<file path="src/rtl/cordic_pkg.sv">
// Shared constants, state encoding and arctangent table for the iterative CORDIC sequencer.
// Angles are Q3.29 radians, cos/sin results are Q2.30.
package cordic_pkg;

  localparam int DATA_W     = 32;
  localparam int ITER_W     = 5;
  localparam int ANGLE_FRAC = 29;
  localparam int OUT_FRAC   = 30;

  // K is the inverse CORDIC gain in Q2.30; PI and PI_2 are Q3.29
  localparam logic signed [DATA_W-1:0] K    = 32'sh26DD3B6A;
  localparam logic signed [DATA_W-1:0] PI   = 32'sh6487ED51;
  localparam logic signed [DATA_W-1:0] PI_2 = 32'sh3243F6A9;

  typedef enum logic [1:0] {
    IDLE,
    ITER,
    DONE
  } state_t;

  // atan(2^-i) in Q3.29, rounded to nearest
  localparam logic [DATA_W-1:0] ATAN_TABLE [32] = '{
    32'h1921FB54, 32'h0ED63383, 32'h07D6DD7E, 32'h03FAB753,
    32'h01FF55BB, 32'h00FFEAAE, 32'h007FFD55, 32'h003FFFAB,
    32'h001FFFF5, 32'h000FFFFF, 32'h00080000, 32'h00040000,
    32'h00020000, 32'h00010000, 32'h00008000, 32'h00004000,
    32'h00002000, 32'h00001000, 32'h00000800, 32'h00000400,
    32'h00000200, 32'h00000100, 32'h00000080, 32'h00000040,
    32'h00000020, 32'h00000010, 32'h00000008, 32'h00000004,
    32'h00000002, 32'h00000001, 32'h00000000, 32'h00000000
  };

endpackage

</file>
<file path="src/rtl/cordic_seq_if.sv">
// Angle-in / cos-sin-out handshake bundle for cordic_seq.
// The sequencer connects to the slave modport and the angle producer/result consumer to the master modport.
interface cordic_seq_if;
  import cordic_pkg::*;

  logic              in_valid;
  logic              in_ready;
  logic [DATA_W-1:0] in_angle;
  logic              out_valid;
  logic              out_ready;
  logic [DATA_W-1:0] out_cos;
  logic [DATA_W-1:0] out_sin;
  logic              busy;

  modport master (
    output in_valid, in_angle, out_ready,
    input  in_ready, out_valid, out_cos, out_sin, busy
  );

  modport slave (
    input  in_valid, in_angle, out_ready,
    output in_ready, out_valid, out_cos, out_sin, busy
  );

endinterface

</file>
<file path="src/rtl/cordic_atan_rom.sv">
// Combinational arctangent lookup: index i returns atan(2^-i) in Q3.29.
module cordic_atan_rom
  import cordic_pkg::*;
(
  input  logic [ITER_W-1:0] idx,
  output logic [DATA_W-1:0] atan_val
);

  assign atan_val = ATAN_TABLE[idx];

endmodule

</file>
<file path="src/rtl/cordic_iter.sv">
// One CORDIC rotation-mode micro-rotation; the sign of z picks the rotation direction.
module cordic_iter
  import cordic_pkg::*;
(
  input  logic signed [DATA_W-1:0] x,
  input  logic signed [DATA_W-1:0] y,
  input  logic signed [DATA_W-1:0] z,
  input  logic        [ITER_W-1:0] shift,
  input  logic signed [DATA_W-1:0] atan_val,
  output logic signed [DATA_W-1:0] x_next,
  output logic signed [DATA_W-1:0] y_next,
  output logic signed [DATA_W-1:0] z_next
);

  logic signed [DATA_W-1:0] x_sh;
  logic signed [DATA_W-1:0] y_sh;

  assign x_sh = x >>> shift;
  assign y_sh = y >>> shift;

  always_comb begin
    if (z[DATA_W-1]) begin
      x_next = x + y_sh;
      y_next = y - x_sh;
      z_next = z + atan_val;
    end else begin
      x_next = x - y_sh;
      y_next = y + x_sh;
      z_next = z - atan_val;
    end
  end

endmodule

</file>
<file path="src/rtl/cordic_seq.sv">
// Iterative CORDIC rotation sequencer: one angle in, cos/sin out after N_ITER micro-rotations.
// Define CORDIC_QUAD_CORR_EN for quadrant pre-rotation (full [-pi, pi] input range).
//
// state | meaning
// IDLE  | in_ready high, waiting for an angle
// ITER  | one micro-rotation per clock, iter counts 0..N_ITER-1
// DONE  | result held with out_valid high until out_ready
module cordic_seq
  import cordic_pkg::*;
#(
  parameter int N_ITER = 24
) (
  input  logic         clk,
  input  logic         rst_n,
  cordic_seq_if.slave  bus
);

  localparam logic [ITER_W-1:0] LAST_ITER = ITER_W'(N_ITER - 1);

  state_t                   state;
  logic signed [DATA_W-1:0] x;
  logic signed [DATA_W-1:0] y;
  logic signed [DATA_W-1:0] z;
  logic        [ITER_W-1:0] iter;
  logic                     out_valid;
  logic signed [DATA_W-1:0] out_cos;
  logic signed [DATA_W-1:0] out_sin;

  logic signed [DATA_W-1:0] angle;
  logic signed [DATA_W-1:0] z_load;
  logic signed [DATA_W-1:0] atan_val;
  logic signed [DATA_W-1:0] x_next;
  logic signed [DATA_W-1:0] y_next;
  logic signed [DATA_W-1:0] z_next;
  logic signed [DATA_W-1:0] cos_fin;
  logic signed [DATA_W-1:0] sin_fin;
  logic                     accept;

  assign angle  = $signed(bus.in_angle);
  assign accept = (state == IDLE) && bus.in_valid;

`ifdef CORDIC_QUAD_CORR_EN
  logic neg;
  logic neg_load;

  // Angles beyond +-pi/2 are folded by pi; the result is then negated on the way out
  always_comb begin
    z_load   = angle;
    neg_load = 1'b0;
    if (angle > PI_2) begin
      z_load   = angle - PI;
      neg_load = 1'b1;
    end else if (angle < -PI_2) begin
      z_load   = angle + PI;
      neg_load = 1'b1;
    end
  end

  always_ff @(posedge clk or negedge rst_n) begin
    if (!rst_n) begin
      neg <= 1'b0;
    end else if (accept) begin
      neg <= neg_load;
    end
  end

  assign cos_fin = neg ? -x_next : x_next;
  assign sin_fin = neg ? -y_next : y_next;
`else
  assign z_load  = angle;
  assign cos_fin = x_next;
  assign sin_fin = y_next;
`endif

  cordic_atan_rom u_atan_rom (
    .idx      (iter),
    .atan_val (atan_val)
  );

  cordic_iter u_iter (
    .x        (x),
    .y        (y),
    .z        (z),
    .shift    (iter),
    .atan_val (atan_val),
    .x_next   (x_next),
    .y_next   (y_next),
    .z_next   (z_next)
  );

  always_ff @(posedge clk or negedge rst_n) begin
    if (!rst_n) begin
      state     <= IDLE;
      x         <= '0;
      y         <= '0;
      z         <= '0;
      iter      <= '0;
      out_valid <= 1'b0;
      out_cos   <= '0;
      out_sin   <= '0;
    end else begin
      case (state)
        IDLE: begin
          if (bus.in_valid) begin
            x     <= K;
            y     <= '0;
            z     <= z_load;
            iter  <= '0;
            state <= ITER;
          end
        end
        ITER: begin
          x    <= x_next;
          y    <= y_next;
          z    <= z_next;
          iter <= iter + 1'b1;
          if (iter == LAST_ITER) begin
            out_cos   <= cos_fin;
            out_sin   <= sin_fin;
            out_valid <= 1'b1;
            state     <= DONE;
          end
        end
        DONE: begin
          if (bus.out_ready) begin
            out_valid <= 1'b0;
            state     <= IDLE;
          end
        end
        default: state <= IDLE;
      endcase
    end
  end

  assign bus.in_ready  = (state == IDLE);
  assign bus.busy      = (state != IDLE);
  assign bus.out_valid = out_valid;
  assign bus.out_cos   = out_cos;
  assign bus.out_sin   = out_sin;

endmodule

</file>
<file path="src/flat_wrapper.sv">
// flat-port wrapper written by rule: the top's interface ports become plain ports
module cordic_seq_flat import cordic_pkg::*;
#(
  parameter int N_ITER = 24
)
  (clk, rst_n, bus_in_valid, bus_in_angle, bus_out_ready, bus_in_ready, bus_out_valid, bus_out_cos, bus_out_sin, bus_busy);
  cordic_seq_if bus_i ();
  input  logic clk;
  input  logic rst_n;
  input wire logic [$bits(bus_i.in_valid)-1:0] bus_in_valid;
  input wire logic [$bits(bus_i.in_angle)-1:0] bus_in_angle;
  input wire logic [$bits(bus_i.out_ready)-1:0] bus_out_ready;
  output wire logic [$bits(bus_i.in_ready)-1:0] bus_in_ready;
  output wire logic [$bits(bus_i.out_valid)-1:0] bus_out_valid;
  output wire logic [$bits(bus_i.out_cos)-1:0] bus_out_cos;
  output wire logic [$bits(bus_i.out_sin)-1:0] bus_out_sin;
  output wire logic [$bits(bus_i.busy)-1:0] bus_busy;
  assign bus_i.in_valid = bus_in_valid;
  assign bus_i.in_angle = bus_in_angle;
  assign bus_i.out_ready = bus_out_ready;
  assign bus_in_ready = bus_i.in_ready;
  assign bus_out_valid = bus_i.out_valid;
  assign bus_out_cos = bus_i.out_cos;
  assign bus_out_sin = bus_i.out_sin;
  assign bus_busy = bus_i.busy;
  cordic_seq #(.N_ITER(N_ITER)) u_core (.clk(clk), .rst_n(rst_n), .bus(bus_i));
endmodule
</file>
<file path="config.mk">
export PLATFORM = asap7
export DESIGN_NAME = cordic_seq_flat
export DESIGN_NICKNAME = d
export VERILOG_FILES = /design/src/rtl/cordic_pkg.sv /design/src/rtl/cordic_seq_if.sv /design/src/rtl/cordic_atan_rom.sv /design/src/rtl/cordic_iter.sv /design/src/rtl/cordic_seq.sv /design/src/flat_wrapper.sv
export SDC_FILE = /design/constraint.sdc
export NUM_CORES = 1
export LEC_CHECK = 0
export BUFFER_PORTS_ARGS = -buffer_cell BUFx3_ASAP7_75t_R
export CORE_MARGIN = 2
export CORE_UTILIZATION = 55
export CORNER = WC
export CTS_CLUSTER_DIAMETER = 30
export DETAILED_ROUTE_END_ITERATION = 16
export HOLD_SLACK_MARGIN = 8.0
export PLACE_DENSITY = 0.82
export SLEW_MARGIN = 20
export SYNTH_ARGS = -nofsm -noshare
export SYNTH_HDL_FRONTEND = slang
export SYNTH_SLANG_ARGS = --single-unit
</file>
<file path="constraint.sdc">
# times in ps, capacitances in fF
create_clock -name clk -period 2650 [get_ports clk]
set_clock_uncertainty 15 [all_clocks]
set_input_delay 397.5 -clock clk [delete_from_list [all_inputs] [get_ports clk]]
set_output_delay 397.5 -clock clk [all_outputs]
set_load 2 [all_outputs]
</file>
Word-level counts from Yosys, hierarchy flattened --
Memories as Yosys holds them, arrays and structs flattened. Cells that the tools add are included.
Cells by class: add/subtract/negate cells 7, $lt $le $gt $ge 1, equal/unequal tests 6, shifts and indexed selects 2, muxes and demuxes 20, bitwise gates (word level) 1, reductions and logical operators 8
Operator list (count):
- two-way mux 32 bit | 8
- one-hot mux 32 bit (2 select lines) | 3
- adder 32 bit | 3
- subtractor 32 bit | 3
- >>> shifter 32 x 5 -> 32 bit | 2
- one-hot mux 5 bit (2 select lines) | 1
- greater-or-equal comparator 6 bit (second input constant) | 1
- two-way mux 2 bit | 3
- inverter 5 -> 6 bit | 1
- one-hot mux 2 bit (3 select lines) | 1
- AND reduction 3 bit | 2
- nonzero test 2 bit | 3
- adder 5 x 1 -> 5 bit (second input constant) | 1
- == test 5 bit (second input constant) | 1
- two-way mux 5 bit | 1
- inequality test 2 bit (second input constant) | 2
- AND reduction 2 bit | 2
- == test 2 x 1 -> 1 bit (second input constant) | 1
- == test 2 bit (second input constant) | 1
- zero test 2 bit | 1
- two-way mux 1 bit | 2
- inequality test 2 x 1 -> 1 bit (second input constant) | 1
- one-hot mux 1 bit (2 select lines) | 1
Storage, ports and cells: flip-flop bits (word level) 168, ROM bits 1024, input bits 36, output and inout bits 67, logic and storage cells 54, memories 1
Memory list:
- (name not given) | words 32, width 32, rd ports 1, clocked after memory_dff 0, wr ports 0, line cordic_atan_rom.sv:9 | assign atan_val = ATAN_TABLE[idx];

Depth between registers and ports, before layout --
Gate-level depths: netlist of run 1.
depth in word-level cells 7, mapped depth 27, mapped depth without buffers 21

Hierarchy --
A second synthesis of run 1 with hierarchy kept.
Unflattened totals: cells, all modules 3382, area total of the unflattened synthesis 402.116 um^2
Modules (own cells, without submodules):
- cordic_iter | times used 1, cells an instance 2443, area an instance 272.252 um^2, seq. area each 0.000 um^2
- cordic_seq | times used 1, cells an instance 810, area an instance 117.252 um^2, seq. area each 63.685 um^2
- cordic_atan_rom | times used 1, cells an instance 129, area an instance 12.612 um^2, seq. area each 0.000 um^2

Worst setup path after synthesis of run 1 --
Ideal clock, no wire load.
path type flip-flop to flip-flop, start point reg u_core.iter[1], end point reg u_core.x[24], library setup time 33.3 ps, arrival 1250.8 ps, data required time 2601.7 ps, path slack 1351.0 ps, stages on the path, launching flop included 28, buffers on the path 7, period minus slack after synthesis 1299.0 ps, path through DFFASRHQNx1 BUFx6f BUFx12f BUFx6f BUFx3 BUFx2 OA211x2 OR3x1 OA211x2 AO211x2 BUFx2 AND2x2 XNOR2x2 FAx1 INVx1 OR4x1 AND5x1 MAJx2 MAJx2 AO222x2 NAND2x1 AOI211x1 OA21x2 OA21x2 OA21x2 XNOR2x2 AO32x1 BUFx2
Between the ends: cells in the longest elaborated chain, start to end 4, elaborated cells on any way between the ends 5, those cells by class add/sub: 2; shift: 1; mux: 2
RTL lines:
- start, declared | line cordic_seq.sv:24 | logic [ITER_W-1:0] iter;
- start signal, assigned | line cordic_seq.sv:116 | iter <= iter + 1'b1;
- >>> shifter 32 x 5 -> 32 bit * | line cordic_iter.sv:19 | assign y_sh = y >>> shift;
- subtractor 32 bit / adder 32 bit (equally long branches) | line cordic_iter.sv:27, cordic_iter.sv:23
- two-way mux 32 bit * | line cordic_iter.sv:22 | if (z[DATA_W-1]) begin
- one-hot mux 32 bit (2 select lines) * | line cordic_seq.sv:102 | case (state)
- end signal, assigned | line cordic_seq.sv:113 | x <= x_next;
- end, declared | line cordic_seq.sv:21 | logic signed [DATA_W-1:0] x;
Every way passes the cells marked *; elsewhere a longest branch is shown, timed or not. A chain may end at the register's enable or synchronous reset.

Worst setup path after layout of run 1 --
start point reg u_core.iter[1], end point reg u_core.x[30]
Same word-level chain as after synthesis.

==> results of run 1 <==
## path summary, 6_finish.rpt
kind | startpoint | end | slack, ps | cells past startpoint
hold / removal | u_core.bus.out_sin[22] | u_core.bus.out_sin[22] | 67 | 1
min in group asynchronous | rst_n | u_core.bus.out_cos[9] | 285 | 1
hold reg to reg | u_core.bus.out_sin[22] | u_core.bus.out_sin[22] | 67 | 1
setup / recovery | u_core.iter[1] | u_core.x[30] | 981 | 24
setup reg to reg | u_core.iter[1] | u_core.x[30] | 981 | 24
max in group asynchronous | rst_n | u_core.y[21] | 2134 | 2
## layout by cell type (no fill, tap or decap), drive strengths merged, types with 21 or more instances in the layout
cell and instances:
AND2 129, AND3 61, AND4 21, AO21 169, AO221 48, AO32 51
AOI21 52, BUF 159, DFFASRHQN 168, INV 210, MAJ 69, NAND2 207
NOR2 68, OA21 193, OA211 175, OA22 24, OA31 37, OAI21 57
OR2 114, OR3 173, OR4 46, TIEHI 168, XNOR2 208, XOR2 48
## final cells by class
cell class / instances / area (µm²) / area share [%]
Clock buffer: 24 / 6.546 / 1.892
Clock inverter: 5 / 0.4082 / 0.1180
Inverter: 205 / 9.098 / 2.630
Multi-Input combinational cell: 2106 / 241.2 / 69.71
Sequential cell: 168 / 63.69 / 18.41
Tap cell: 180 / 5.249 / 1.517
Tie cell: 168 / 7.348 / 2.124
Timing Repair Buffer: 135 / 12.45 / 3.599
## routing by layer
layer,vias up,track usage (%),part of all wire (%)
M7,-,0.02721,0.011
M6,2,0.2750,0.45
M5,34,2.586,2.9
M4,265,4.295,15
M3,2557,24.69,48
M2,14960,28.51,33
M1,9725,-,-
## flip-flops by register name (all words and copies together), names as in the netlist
register              flops
u_core.bus.out_cos       32
u_core.bus.out_sin       32
u_core.x                 32
u_core.y                 32
u_core.z                 32
u_core.iter               5
u_core.state              2
u_core.bus.out_valid      1
## metrics by stage
step	cell area (µm²)	hold WS (ps)	utilization, %	instances
after floorplan	338.8	64.06	-	2874
after global placement	338.5	67.86	56.95	2960
after detailed placement	338.5	67.47	56.95	2960
after CTS	345.5	67.50	58.12	2989
after global routing	345.9	68.69	58.20	2991
final	345.9	66.88	58.20	2991
## logic make-up after synthesis
family / synth area share [%]
AOI/OAI and AO/OA: 33.74
and+or+nand+nor: 23.66
buffers and inverters: 8.023
xor gates and xnor gates: 12.43
DFF: 19.21
adders and majority gates: 2.916
other: 0.01320
==> impl_metrics.yaml, run 1 <==
routing:
  initialDrtViolationCount: 1102
  detailroute.via_count: 27540
  route.m3.wl_um: 4221
  wl_um: 8735
  drc_errors: 0
  m4RoutedLength_um: 1342
  antenna_left: 0
  detail_route.wirelength.m2_um: 2871
  post_drt_via_cell_ratio: 9.207
  wl_per_cell_um: 2.920
  detail_route.first_pass.iterations: 4
clocking:
  post_cts_resized: 0
  number_of_clock_buffers_inserted_by_tritoncts: 17
  cts_htree_levels: 4
  tritoncts: "done"
  cts_root_buf: "BUFx8"
  worst_setup_hold_path_clk_slew_ps: 20
  cts_buffer_depth: 2
  clock_sinks: 168
  post-cts-setup-buffers: 0
  worstSkewPairLatency_ps: 133
  cts_hold_buffers: 0
yosys:
  share_of_synthesized_flip_flops_with_an_asynchronous_set_or_reset_pct: 100.0
  netlist_instances: 2707
  avgSynthCellArea_um2: 0.1225
  yosysWarnings: 1
  most_frequent_cells_after_synthesis: "207 x NAND2x1, 204 x INVx1, 197 x XNOR2x2"
  synth-seq-cells: 168
  post_synth_instance_area_um2: 331.5
  synth_most_common_cell: "NAND2x1"
  synth.distinct_cells: 47
  synth.largest_area_cell: "DFFASRHQNx1"
  synthDominantCellAreaShare_pct: 19.21
  synth_sequential_area_ratio_pct: 19.21
  synth-main-ff-cell: "DFFASRHQNx1"
  yosys-top-cells-area: "DFFASRHQNx1 19%, XNOR2x2 9.5%, OA211x2 6.2%"
global_route:
  grtUsageTotal_pct: 12.38
  grt_pass1_vias: 23810
  grt.overflow.total: 0
  grt_first_pass_wirelength_um: 13160
  largest_net_degree_at_the_start_of_global_routing: 95
finish:
  n_antenna_cell: 0
  layout.nets: 2840
  syn_to_final_growth_pct: 4.364
  layout.filler_cells: 3001
  share_of_post_route_cells_with_drive_strength_above_1_pct: 42.87
sta:
  timing.final.hold_violations: 0
  finalCriticalPeriod_ps: 1669
  setup_slack_ps: 981.1
  timing.final.setup_violations: 0
  fin_tns_setup_ps: 0
  report.final.slew_viol_count: 0
  rsz0062_at_grt: "false"
  worstMarginPinSlew_ps: 261.2
  finalCritPeriodShare_pct: 62.98
  max_freq_mhz: 599.2
  max-slew-margin-rel_pct: 18.38
status:
  run_status: "completed"
hold_path:
  worst_hold_path_type: "register to register"
place:
  dp_worst_setup_slack_ps: 1030
  gp_congestion: 0.6924
  detailed_place_hpwl_um: 6462
  placement.io_buffers: 102
worst_setup_path:
  setup.worst_path.start_class: "register"
  cells_along_the_critical_path: "BUFx6f -> BUFx6f -> BUFx2 -> NOR2x1 -> AO21x1 -> OA22x2 -> AO33x2 -> AO211x2 -> AND2x2 -> XNOR2x2 -> FAx1 -> INVx1 -> OR4x1 -> AND5x1 -> MAJx2 -> MAJx2 -> AO222x2 -> NAND2x1 -> AOI211x1 -> OA21x2 -> OA21x2 -> OA21x2 -> XOR2x2 -> AO32x1"
  crit_buf_inv: 4
  critical_path.max_fanout: 94
  worstSetupPathType: "register to register"
  crit_family: "compound AO/OA/AOI/OAI gates"
  cp.arrival_ps: 1745
  cp_slowest_cell: "BUFx2"
  cp_data_required_time_ps: 2726
  crit_path_end_kind: "register"
  crit_path_max_incr_delay_ps: 157
  cell_mode_on_critical_path: "OA21x2"
floorplan:
  io_pins: 103
  rows: 90
  die-width_um: 28.55
  fp.dieArea_um2: 815.0
  dieHeight_um: 28.55
  placeableCoreArea_um2: 594.4
  starting_density_pct: 55.76
run:
  drv_cap: 0
Power of run 1 is not shown: default switching activity piles up to over one toggle a cycle in this logic, so the estimate is an artifact.
==> run 2, diff against run 1 <==
- ABC_AREA: default -> 1
- clock period: 2650 -> 1643 ps (I/O delays scaled with it)
==> impl_metrics.yaml, run 2 <==
status:
  run_status: "completed"
yosys:
  synth_sequential_area_ratio_pct: 13.97
  share_of_synthesized_flip_flops_with_an_asynchronous_set_or_reset_pct: 100.0
  synth.largest_area_cell: "OAI21x1"
  synth-seq-cells: 168
  synth.distinct_cells: 46
  synthDominantCellAreaShare_pct: 15.53
  synth_most_common_cell: "OAI21x1"
  post_synth_instance_area_um2: 455.9
  synth-main-ff-cell: "DFFASRHQNx1"
  avgSynthCellArea_um2: 0.1101
  yosysWarnings: 1
  yosys-top-cells-area: "OAI21x1 16%, AOI21x1 15%, DFFASRHQNx1 14%"
  netlist_instances: 4142
  most_frequent_cells_after_synthesis: "607 x OAI21x1, 596 x NAND2x1, 594 x AOI21x1"
finish:
  share_of_post_route_cells_with_drive_strength_above_1_pct: 13.19
  finished_layout_cells: 4541
  multi_input_gate_area_um2: 344.5
  layout.nets: 4302
  n_antenna_cell: 0
  syn_to_final_growth_pct: 3.221
  regArea_um2: 63.69
  layout.filler_cells: 4384
  mostFrequentLayoutCells: "607 x OAI21x1, 596 x NAND2x1, 594 x AOI21x1"
  final_common_cell: "OAI21x1"
routing:
  wl_um: 11610
  m4RoutedLength_um: 1533
  drc_errors: 0
  route.m3.wl_um: 5812
  detail_route.wirelength.m2_um: 3910
  detailroute.via_count: 36210
  post_drt_via_cell_ratio: 7.974
  antenna_left: 0
  detail_route.first_pass.iterations: 6
  wl_per_cell_um: 2.556
  initialDrtViolationCount: 767
global_route:
  grt_pass1_vias: 31810
  grtUsageTotal_pct: 12.77
  grt.overflow.total: 0
  largest_net_degree_at_the_start_of_global_routing: 63
  grt_first_pass_wirelength_um: 17510
clocking:
  post-cts-setup-buffers: 0
  cts_htree_levels: 4
  post_cts_resized: 0
  cts_root_buf: "BUFx8"
  worst_setup_hold_path_clk_slew_ps: 22
  cts_hold_buffers: 0
  clock_sinks: 168
  worstSkewPairLatency_ps: 137
  tritoncts: "done"
  number_of_clock_buffers_inserted_by_tritoncts: 17
  cts_buffer_depth: 2
sta:
  timing.final.setup_violations: 0
  finalCritPeriodShare_pct: 80.67
  max_freq_mhz: 754.5
  report.final.slew_viol_count: 0
  timing.final.hold_violations: 0
  max-slew-margin-rel_pct: 9.718
  rsz0062_at_grt: "false"
  fin_tns_setup_ps: 0
  finalCriticalPeriod_ps: 1325
  worstMarginPinSlew_ps: 288.9
hold_path:
  worst_hold_path_type: "register to register"
worst_setup_path:
  cp.arrival_ps: 1406
  setup.worst_path.start_class: "register"
  crit_path_end_kind: "register"
  cp_data_required_time_ps: 1724
  critical_path.max_fanout: 62
  worstSetupPathType: "register to register"
floorplan:
  io_pins: 103
  rows: 106
  die-width_um: 32.79
  placeableCoreArea_um2: 822.2
  dieHeight_um: 32.79
  fp.dieArea_um2: 1075
  starting_density_pct: 55.45
run:
  drv_cap: 0
place:
  placement.io_buffers: 102
  placed_cells: 4508
  detailed_place_hpwl_um: 9551
  gp_congestion: 0.6853
==> run 2: changes by cell type after synthesis, moves of 133 or more <==
cell / before / now
AOI21x1: 52 / 594
INVx1: 204 / 569
NAND2x1: 207 / 596
NOR2x1: 68 / 579
OA211x2: 175 / 2
OA21x2: 193 / 60
OAI21x1: 57 / 607
OR3x1: 173 / 12
XNOR2x2: 197 / 19
==> run 2: worst paths after layout <==
check | start | to | slack, ps | cells past startpoint
min | u_core.bus.out_sin[14] | u_core.bus.out_sin[14] | 67 | 1
max | u_core.iter[1] | u_core.y[30] | 318 | 24
max in group asynchronous | rst_n | u_core.z[21] | 1276 | 2
min in group asynchronous | rst_n | u_core.bus.out_sin[9] | 123 | 1
min reg2reg | u_core.bus.out_sin[14] | u_core.bus.out_sin[14] | 67 | 1
max reg2reg | u_core.iter[1] | u_core.y[30] | 318 | 24
==> run 2: final cells by class <==
cell class	count	share of cell area [%]
repair buffers	142	2.813
tie cells	168	1.562
flip-flops and latches	168	13.53
multi-input cells	3176	73.21
clock inverters	10	0.3160
inverters	590	5.658
well taps	266	1.648
clock buffers	21	1.261
==> run 2: kinds of logic (layout without fill, tap and decap cells) <==
kind of cell,after synthesis,in the layout,share of synthesized area (%)
XOR/XNOR,115,115,4.049
flip-flops,168,168,13.97
adder cells (fa/ha/maj),8,8,0.2782
buffers and inverters,797,763,10.46
AND/OR/NAND/NOR,1572,1572,33.84
AO/OA/AOI/OAI,1481,1481,37.39
other,1,168,0.009595
==> run 2: worst max-delay path: stages (launching register included) <==
cell and delay, ps:
DFFASRHQNx1 181, INVx8 117, BUFx5 112, OAI21x1 42, AOI21x1 40, INVx1 30, AOI21x1 33, NOR2x1 37
OAI21x1 54, NOR2x2 57, NAND2x2 41, OAI21x1 41, NAND2x1 74, NOR2x1 33, OAI21x1 53, NAND2x2 33
NOR2x1 44, NAND2x1 38, NOR2x1 28, OAI21x1 35, INVx2 19, NAND2x1 17, AOI21x1 28, OAI21x1 26
NAND2x2 21
==> run 2: metal layers <==
layer / up-vias / share of wire (%) / GRT usage [%]
M6: 0 / 0.052 / 0
M5: 6 / 2.9 / 2.793
M4: 256 / 13 / 3.562
M2: 19760 / 34 / 28.94
M3: 2676 / 50 / 26.54
M7: - / 0 / 0
M1: 13520 / - / -
==> run 2: through the flow <==
step | area, µm² | hold WS (ps) | utilization (%) | setup WS (ps)
after global routing | 470.6 | 70.76 | 57.23 | 286.9
after CTS | 469.9 | 67.34 | 57.15 | 351.6
final | 470.6 | 66.67 | 57.23 | 317.6
after global placement | 462.5 | 65.76 | 56.25 | 376.9
after detailed placement | 462.5 | 67.19 | 56.25 | 352.6
after floorplan | 463.2 | 63.71 | - | 671.2
Power of run 2 is left out for the same reason.
==> run 3, diff against run 2 <==
- clock period: 1643 -> 1280 ps (I/O delays scaled with it)
==> impl_metrics.yaml, run 3 (synthesis results as in run 2) <==
floorplan:
  placeableCoreArea_um2: 822.2
  starting_density_pct: 55.45
  die-width_um: 32.79
  dieHeight_um: 32.79
  fp.dieArea_um2: 1075
  io_pins: 103
  rows: 106
routing:
  post_drt_via_cell_ratio: 7.890
  wl_per_cell_um: 2.531
  antenna_left: 0
  m4RoutedLength_um: 1495
  detailroute.via_count: 36100
  wl_um: 11580
  drc_errors: 0
  detail_route.first_pass.iterations: 4
  top_layer_used: "M6"
  route.m3.wl_um: 5836
  detail_route.wirelength.m2_um: 3917
  initialDrtViolationCount: 686
finish:
  mostFrequentLayoutCells: "607 x OAI21x1, 596 x NAND2x1, 594 x AOI21x1"
  layout.nets: 4336
  final_common_cell: "OAI21x1"
  syn_to_final_growth_pct: 3.988
  share_of_post_route_cells_with_drive_strength_above_1_pct: 13.90
  n_antenna_cell: 0
  final_area_um2: 474.1
place:
  placement.io_buffers: 102
  detailed_place_hpwl_um: 9644
  dp_worst_setup_slack_ps: 92.43
  dpl-instance-area_um2: 465.3
  gp_congestion: 0.6644
status:
  run_status: "completed"
sta:
  finalCriticalPeriod_ps: 1226
  worstMarginPinSlew_ps: 259.1
  setup_slack_ps: 54.37
  max-slew-margin-rel_pct: 19.03
  fin_tns_setup_ps: 0
  report.final.slew_viol_count: 0
  max_freq_mhz: 815.9
  rsz0062_at_grt: "false"
  timing.final.setup_violations: 0
  timing.final.hold_violations: 0
  finalCritPeriodShare_pct: 95.75
  hold_slack_ps: 57.42
worst_setup_path:
  setup.worst_path.start: "u_core.iter[0]"
  critical_path.max_fanout: 48
  setup.worst_path.start_class: "register"
  crit_path_end_kind: "register"
  reg2regPathDepth: 24
  r2r-end: "u_core.y[30]"
  reg2reg_setup_slack_ps: 54
  worstSetupPathType: "register to register"
  critical_path.reg2reg.startpoint: "u_core.iter[0]"
  cp_data_required_time_ps: 1353
  cp.arrival_ps: 1299
clocking:
  cts_hold_buffers: 0
  clock_sinks: 168
  tritoncts: "done"
  post-cts-setup-buffers: 0
  worstSkewPairLatency_ps: 130
  cts_htree_levels: 4
  number_of_clock_buffers_inserted_by_tritoncts: 17
  worst_setup_hold_path_clk_slew_ps: 24
  cts_buffer_depth: 2
  post_cts_resized: 0
  cts_root_buf: "BUFx8"
hold_path:
  worst_hold_path_type: "input port to async pin"
run:
  drv_cap: 0
global_route:
  grt_pass1_vias: 31810
  largest_net_degree_at_the_start_of_global_routing: 58
  grtUsageTotal_pct: 12.80
  grt.overflow.total: 0
  grt_first_pass_wirelength_um: 17530
-- run 3: changes by cell type in the layout (fill, tap and decap cells not counted), sizes merged --
| cell | delta |
|---|---|
| BUF | +33 |
| CKINVDC | -1 |
| INV | +3 |
-- run 3: metrics by stage --
step	util [%]	instances
final	57.66	4576
after global routing	57.66	4576
after CTS	57.50	4572
after detailed placement	56.60	4540
after global placement	56.60	4540
after floorplan	-	4309
-- run 3: metal layers --
layer  vias to the layer above  track usage, %
M5                           8           2.793
M1                       13580               -
M4                         212           3.391
M2                       19740           29.13
M6                           0               0
M7                           -               0
M3                        2556           26.64
-- run 3: how the worst max path moves through the flow --
| stage | end | slack [ps] | cells after the start |
|---|---|---|---|
| final | u_core.y[30] | 54 | 24 |
| after global placement | u_core.y[30] | 109 | 24 |
| after global routing | u_core.bus.out_sin[30] | 30 | 24 |
| after floorplan | u_core.z[23] | 308 | 25 |
| after CTS | u_core.y[30] | 92 | 24 |
| after detailed placement | u_core.y[30] | 92 | 24 |
-- run 3: worst max-delay path, cell delays in order, from the launching register on --
cell and delay, ps:
DFFASRHQNx1 149, BUFx6f 74, NOR2x1 55, OAI21x1 31, AOI21x1 41, INVx1 27, AOI21x1 30, NOR2x1 37
OAI21x1 66, NOR2x2 59, NAND2x2 40, NOR2x2 34, AOI21x1 62, OAI21x1 42, AOI21x1 53, NOR2x2 48
NAND2x2 39, INVx3 27, NAND2x2 23, NOR2x1 22, OAI21x1 29, NOR2x1 33, NOR3x1 33, OAI21x1 27
NAND2x2 23
-- run 3: cell type report --
cell class	instances	area, µm²
inverters	590	26.62
multi-input cells	3176	344.5
flip-flops and latches	168	63.69
clock buffers	20	5.919
fillers	4346	348.1
clock inverters	12	1.516
well taps	266	7.757
repair buffers	176	16.72
tie cells	168	7.348
Power of run 3 is left out for the same reason.
